[src/rtl/fifo_wr_arbiter.sv]
// fifo_wr_arbiter
// Round-robin write arbiter that lets four requesters share one FIFO write
// port. A requester that wins arbitration owns the port for a burst of up
// to BURST beats. The burst ends early when the owner marks a beat with
// 'last' or drops its request. Every burst is followed by exactly one idle
// cycle, and that cycle is where the next winner is chosen.
//
// Parameters
//   WIDTH       data width of each requester lane and of the FIFO write port
//   BURST       maximum beats per grant (1..16)
// Ports
//   clk         rising-edge clock
//   res         synchronous reset, active low
//   req[3:0]    per-requester write request
//   last[3:0]   per-requester end-of-burst marker, qualified by req
//   req_data    requester i data at [i*WIDTH +: WIDTH]
//   full        downstream FIFO full flag
//   fifo_wr_en  FIFO write enable
//   fifo_wdata  FIFO write data (lane of the owner while busy, else 0)
//   gnt[3:0]    one-hot strobe: the owner's beat is written this cycle
//   busy        high while a requester owns the port
//   owner[1:0]  current or most recent grant holder
module fifo_wr_arbiter #(
    parameter int WIDTH = 8,
    parameter int BURST = 4
) (
    input  logic               clk,
    input  logic               res,
    input  logic [3:0]         req,
    input  logic [3:0]         last,
    input  logic [4*WIDTH-1:0] req_data,
    input  logic               full,
    output logic               fifo_wr_en,
    output logic [WIDTH-1:0]   fifo_wdata,
    output logic [3:0]         gnt,
    output logic               busy,
    output logic [1:0]         owner
);

    typedef enum logic {
        IDLE  = 1'b0,
        GRANT = 1'b1
    } state_t;

    localparam logic [3:0] LAST_BEAT = 4'(BURST - 1);

    state_t           state;
    logic [1:0]       owner_q;
    logic [1:0]       last_owner;
    logic [3:0]       beat_cnt;
    logic [1:0]       next_pick;
    logic [1:0]       cand;
    logic             accept;
    logic [WIDTH-1:0] lane [4];

    // Split the packed request data into lanes.
    always_comb begin
        for (int i = 0; i < 4; i++) begin
            lane[i] = req_data[i*WIDTH +: WIDTH];
        end
    end

    // Rotating priority: scan last_owner+4 down to last_owner+1. Later hits
    // overwrite earlier ones, so the requester closest after last_owner wins.
    // An offset of 4 wraps to last_owner itself, so it has the lowest priority.
    always_comb begin
        next_pick = last_owner;
        cand      = last_owner;
        for (int k = 4; k >= 1; k--) begin
            cand = last_owner + 2'(k);
            if (req[cand]) begin
                next_pick = cand;
            end
        end
    end

    // All outputs are gated by res. This keeps them quiet in the reset cycle
    // itself, even when the registers still hold a burst in progress.
    always_comb begin
        busy       = res && (state == GRANT);
        accept     = busy && req[owner_q] && !full;
        fifo_wr_en = accept;
        gnt        = accept ? (4'b0001 << owner_q) : 4'b0000;
        fifo_wdata = busy ? lane[owner_q] : '0;
        owner      = res ? owner_q : 2'd0;
    end

    // Two-state control FSM.
    // While full is high the burst stalls in place, and the last marker is
    // not consumed until its beat is actually written.
    always_ff @(posedge clk) begin
        if (!res) begin
            state      <= IDLE;
            owner_q    <= 2'd0;
            last_owner <= 2'd3;
            beat_cnt   <= 4'd0;
        end else begin
            case (state)
                IDLE: begin
                    if (|req) begin
                        owner_q    <= next_pick;
                        last_owner <= next_pick;
                        beat_cnt   <= 4'd0;
                        state      <= GRANT;
                    end
                end
                GRANT: begin
                    if (!req[owner_q]) begin
                        state <= IDLE;
                    end else if (accept) begin
                        beat_cnt <= beat_cnt + 4'd1;
                        if (last[owner_q] || (beat_cnt == LAST_BEAT)) begin
                            state <= IDLE;
                        end
                    end
                end
                default: state <= IDLE;
            endcase
        end
    end

endmodule

[config.mk]
export PLATFORM = asap7
export DESIGN_NAME = fifo_wr_arbiter
export DESIGN_NICKNAME = d
export VERILOG_FILES = /design/src/rtl/fifo_wr_arbiter.sv
export SDC_FILE = /design/constraint.sdc
export NUM_CORES = 1
export LEC_CHECK = 0
export BUFFER_PORTS_ARGS = -buffer_cell BUFx2_ASAP7_75t_R
export CELL_PAD_IN_SITES_DETAIL_PLACEMENT = 1
export CELL_PAD_IN_SITES_GLOBAL_PLACEMENT = 2
export CORE_MARGIN = 1
export CORE_UTILIZATION = 23
export CORNER = BC
export CTS_BUF_LIST = BUFx16f_ASAP7_75t_R
export DETAILED_ROUTE_END_ITERATION = 8
export HOLD_SLACK_MARGIN = 12.0
export PLACE_DENSITY_LB_ADDON = 0.1
export SLEW_MARGIN = 15
export SYNTH_ARGS = -nofsm -noshare
export SYNTH_HDL_FRONTEND = slang
export SYNTH_SLANG_ARGS = --single-unit
[constraint.sdc]
# times in ps, capacitances in fF
create_clock -name clk -period 160 [get_ports clk]
set_input_delay 8 -clock clk [delete_from_list [all_inputs] [get_ports clk]]
set_output_delay 8 -clock clk [all_outputs]
set_load 1 [all_outputs]
* Word level (Yosys, flattened, before mapping)
Cells that the tools add are included.
** Storage, ports and cells
- Bits in read-only memories :: 0
- Bits in writable memories :: 0
- Input port bits :: 43
- Memories :: 0
- Bits in latches :: 0
- Flip-flop bits (word level) :: 9
** Operators by class
- Multiplexer cells :: 28
- Multiply operators :: 0
- Reductions and logical operators :: 8
- Bitwise operators :: 2
- Magnitude comparators :: 5
- Shift-type cells :: 1
- Add/sub/neg operators :: 4
- Div/mod/pow operators :: 0
- Equal/unequal tests :: 4
** Operator list (number)
- $mux 8 :: 3
- $bmux 8 s2 :: 1
- $mux 4 :: 4
- $lt 2x3->1 const B :: 4
- $bmux 1 s2 :: 5
- $mux 1 :: 9
- $mux 2 :: 4
- $pmux 4 s2 :: 1
- $add 2x2->2 const B :: 2
- $add 4x1->4 const B :: 1
- $eq 4x2->1 const B :: 1
- $ne 2x2->1 const B :: 2
- $reduce_or 4->1 :: 1
- $shl 1x2->4 const A :: 1
- $ge 3x3->1 const B :: 1
- $logic_and 1x1->1 :: 3
- $not 2->3 :: 1
- $reduce_and 3->1 :: 1
- $add 2x1->2 const B :: 1
- $ne 2x1->1 const B :: 1
- $pmux 1 s2 :: 1
- $reduce_and 2->1 :: 1
- $logic_not 1->1 :: 1
- $logic_or 1x1->1 :: 1
- $not 1->1 :: 1

* Logic depth before layout (Yosys ltp)
- Word-level depth :: 7
- Mapped depth :: 6

* Least setup slack after synthesis
No wires, ideal clock.
- Path type :: register to register
- From :: register owner_q[0]
- To :: register beat_cnt[1]
- Stages on the path, launching flop included :: 7
- Arrival :: 166.1 ps
- Setup time :: 15.0 ps
- Slack :: -21.2 ps
- Buffers on the path :: 0
- Path through :: DFFHQNx1 > INVx4 > OA211x2 > OR3x2 > INVx4 > AND4x1 > AO21x2
** On the way
- Cells in the longest elaborated chain, start to end :: 6
- Elaborated cells between the ends (all ways) :: 7
- Those cells by class :: eq/ne: 2; mux: 2; reduce/logical: 3
** Ends and longest elaborated chain
- start: declaration :: RTL line 48 : logic [1:0] owner_q;
- start signal: assignment :: RTL line 101 : owner_q <= next_pick;
- $bmux 1 s2 :: RTL line 81 : accept = busy && req[owner_q] && !full;
- $mux 1 (implied by the code) :: RTL line 81
- $logic_and 1x1->1 (2 in series) :: RTL line 81
- via fifo_wr_en :: RTL line 33 : output logic fifo_wr_en,
- $ne 2x2->1 (no source line)
- $reduce_and 3->1 (no source line)
- end signal: assignment :: RTL line 111 : beat_cnt <= beat_cnt + 4'd1;
- end: declaration :: RTL line 50 : logic [3:0] beat_cnt;
The timed path passes the listed nets, and every way through them passes these cells. The select of a mux whose other input is x is not followed.
A chain may end at the register's enable or synchronous reset.

* Final worst setup path
- From :: register owner_q[1]
- To :: output port fifo_wdata[6]
** On the way
- Cells in the longest elaborated chain, start to end :: 5
** Ends and longest elaborated chain
- $not 2->3 (implied by the code) :: RTL line 84 : fifo_wdata = busy ? lane[owner_q] : '0;
- $bmux 8 s2 :: RTL line 84
- $mux 8 (implied by the code) (2 in series) :: RTL line 84
- $mux 8 :: RTL line 84
- end: declaration :: RTL line 34 : output logic [WIDTH-1:0] fifo_wdata,
Every way passes these cells. The select of a mux whose other input is x is not followed.

==> qor.tcl <==
set qor(status) {finished with violations}
set qor(failed_checks) {negative setup slack}
set qor(fmaxAchievable_ghz) 5.17
set qor(routabilityCongestion) 0.528
set qor(route.detailed.wl_per_inst_um) 1.77
set qor(peakVddDrop_mv) 5.85
set qor(synth.net_count) 190
set qor(floorplan.rows) 29
set qor(cts.sinks) 9
set qor(synth_top_cells_by_area) {DFFHQNx1_ASAP7_75t_R (18%), AO21x1_ASAP7_75t_R (13%), AND2x2_ASAP7_75t_R (12%)}
set qor(setup.worst_path.end_class) {output port}
set qor(number_of_nets_in_the_final_layout) 274
set qor(leading_cell_types_by_count_after_synthesis) {AO21x1_ASAP7_75t_R (22), AND2x2_ASAP7_75t_R (21), INVx1_ASAP7_75t_R (15)}
set qor(first_iter_violations) 17
set qor(dpl_cell_area_um2) 22.0
set qor(start_util) 0.239
set qor(hold_end) {state$_SDFF_PN0_}
set qor(final_hold_violation_count) 0
set qor(htree_levels) 1
set qor(ys_async_sr_fraction) 0
set qor(worstPathMaxFanout) 6
set qor(worstPathArrival_ps) 185
set qor(share_of_yosys_cell_area_claimed_by_the_top_area_cell_type) 0.175
set qor(design_power_total_mw) 0.665
set qor(grt_max_degree) 14
set qor(post_drt_via_cell_ratio) 5.78
set qor(hold_path_startpoint) {full}
set qor(netlist_area_um2) 15.0
set qor(worst_r2r_end) {beat_cnt[1]$_SDFFE_PN0P_}
set qor(number_of_distinct_library_cells_after_synthesis) 23
set qor(worstSkewPairLatency_ps) 27
set qor(drcViolationCount) 0
set qor(synthesis.area_per_instance_um2) 0.102
set qor(fin_crit_sh) 1.21
set qor(crit_type) {register to output port}
set qor(synth_ff_type) {DFFHQNx1_ASAP7_75t_R}
set qor(synthCells) 147
set qor(portBuffers) 58
set qor(cts.path.max_buffers) 2
set qor(fin_skew_ps) 0.771
set qor(worstMarginPinSlew_ps) 58.9
set qor(final_cell_count_without_fillers) 288
set qor(postLayoutSetupSlackWorst_ps) -33.4
set qor(grt_pass1_vias) 1766
set qor(worstRegToRegCells) 8
set qor(min-delay-path-class) {input pin to register}
set qor(detailroute.via_count) 1664
set qor(p_leak_nw) 18.5
set qor(floorplan.die.height_um) 10.1
set qor(die_x_um) 10.1
set qor(critPathRequiredTime_ps) 152
set qor(cap_violations) 0
set qor(synth.yosys.seq_area_share) 0.175
set qor(grt_remaining_overflow) 0
set qor(drt_pre_antenna_iters) 2
set qor(post-route-cell-area_um2) 25.2
set qor(slew_violations) 0
set qor(rsz_0062_raised_after_global_routing) {true}
set qor(setup.reg_to_reg.worst_slack_ps) -24
set qor(postLayoutCoreUtil) 0.402
set qor(grtUsageTotal) 0.0597
set qor(tritoncts.num_buffers) 3
set qor(synthesis.yosys.warnings) 1
set qor(design.portCount) 59
set qor(layout-drive-gt1-share) 0.622
set qor(powerDensity_nw_per_um2) 26400
set qor(synth_area_leader_cell) {DFFHQNx1_ASAP7_75t_R}
set qor(totalWireLength_um) 509
set qor(die_area_um2) 101
set qor(synthToLayoutAreaGrowth_pct) 68.2
set qor(synth.most_common_cell) {AO21x1_ASAP7_75t_R}
set qor(reg2reg_from) {owner_q[1]$_SDFFE_PN0P_}
set qor(synth.ff_latch_count) 9
set qor(placedCellCount) 274
set qor(postRouteAntennaNets) 0
set qor(crit_path_start_kind) {register}
set qor(finalWorstPathRequiredPeriod_ps) 193
set qor(setup-violations-final) 17
set qor(timing.slew.headroom) 0.816
set qor(num_antenna_cells) 0
set qor(dp_worst_setup_slack_ps) -19.6
set qor(final.setup.tns_ps) -490
set qor(first_pass_grt_wire_length_um) 784
set qor(dp_hpwl_um) 413
set qor(clk_pin_slew_ps) 6
set qor(fp.coreArea_um2) 62.6
set qor(hold_slack_ps) 13.8
set qor(clock_tree.root_cell) {BUFx16f_ASAP7_75t_R}
set qor(cts_tree) {built}
set qor(min_path_cells) 3
layer usage:
metal | vias to the layer above | track usage | routed length, µm | share of wire
M1 | 686 | - | - | -
M5 | 0 | 0.0207 | 23 | 0.045
M2 | 863 | 0.130 | 204 | 0.40
M6 | 0 | 0 | 0 | 0
M7 | - | 0 | 0 | 0
M4 | 26 | 0.0126 | 39 | 0.077
M3 | 89 | 0.125 | 242 | 0.48
kinds of logic after synthesis:
group,after synthesis,synth area share
AND/OR/NAND/NOR,65,0.395
buffers and inverters,25,0.0945
flip-flops,9,0.175
AO/OA/AOI/OAI,48,0.335
cell type report:
class	instances	area, µm²
Sequential cell	9	2.64
Timing Repair Buffer	87	7.54
Clock buffer	3	0.962
Clock inverter	1	0.0437
Fill cell	464	37.4
Inverter	17	0.846
Multi-Input combinational cell	113	11.4
Tap cell	58	1.69
report_power, final:
group | leakage, nW | total [mW] | switching, mW | internal, mW
Combinational | 16.1 | 0.332 | 0.132 | 0.200
Sequential | 1.45 | 0.113 | 0.0115 | 0.102
Clock | 0.995 | 0.219 | 0.0470 | 0.172
Total | 18.5 | 0.665 | 0.191 | 0.474
worst max-delay path, cell delays in order, from the launching register on:
cell	delay, ps
DFFHQNx1_ASAP7_75t_R	37
BUFx3_ASAP7_75t_R	20
BUFx6f_ASAP7_75t_R	17
AND2x4_ASAP7_75t_R	14
AO21x1_ASAP7_75t_R	16
OR2x2_ASAP7_75t_R	16
OA211x2_ASAP7_75t_R	24
BUFx3_ASAP7_75t_R	14
worst max path at each step:
| stage | start | end | slack [ps] | cells after the start |
|---|---|---|---|---|
| final | owner_q[1]$_SDFFE_PN0P_ | fifo_wdata[6] | -33 | 7 |
| after global routing | owner_q[1]$_SDFFE_PN0P_ | gnt[1] | -39 | 7 |
| after CTS | owner_q[1]$_SDFFE_PN0P_ | gnt[1] | -34 | 7 |
| after detailed placement | owner_q[1]$_SDFFE_PN0P_ | beat_cnt[1]$_SDFFE_PN0P_ | -20 | 6 |
| after global placement | owner_q[1]$_SDFFE_PN0P_ | beat_cnt[1]$_SDFFE_PN0P_ | -17 | 6 |
| after floorplan | owner_q[0]$_SDFFE_PN0P_ | beat_cnt[1]$_SDFFE_PN0P_ | -15 | 6 |
flip-flops by register name (all words and copies together), names as in the netlist:
register    count
owner_q         2
last_owner      2
beat_cnt        4
state           1
placed cells by master (no fill, tap or decap), drive strengths merged:
cell type  instances
OR4                3
AND2              21
BUF               90
OR3               11
NAND2              6
NOR2               3
AO22               2
AOI221             1
OAI21              1
NAND3              1
INV               18
AND3               6
AO32               3
AOI21              2
OR2                9
AO21              23
DFFHQN             9
OA21               3
OA211             13
AND4               5
timing repair:
item,in CTS,in global routing
setup endpoints to repair,19,19
pin swaps,11,7
hold buffers,1,0
gates cloned,1,1
setup buffers,6,1
gates resized for setup,21,16
hold endpoints to repair,1,0
Power figures use the tool's default switching activity.
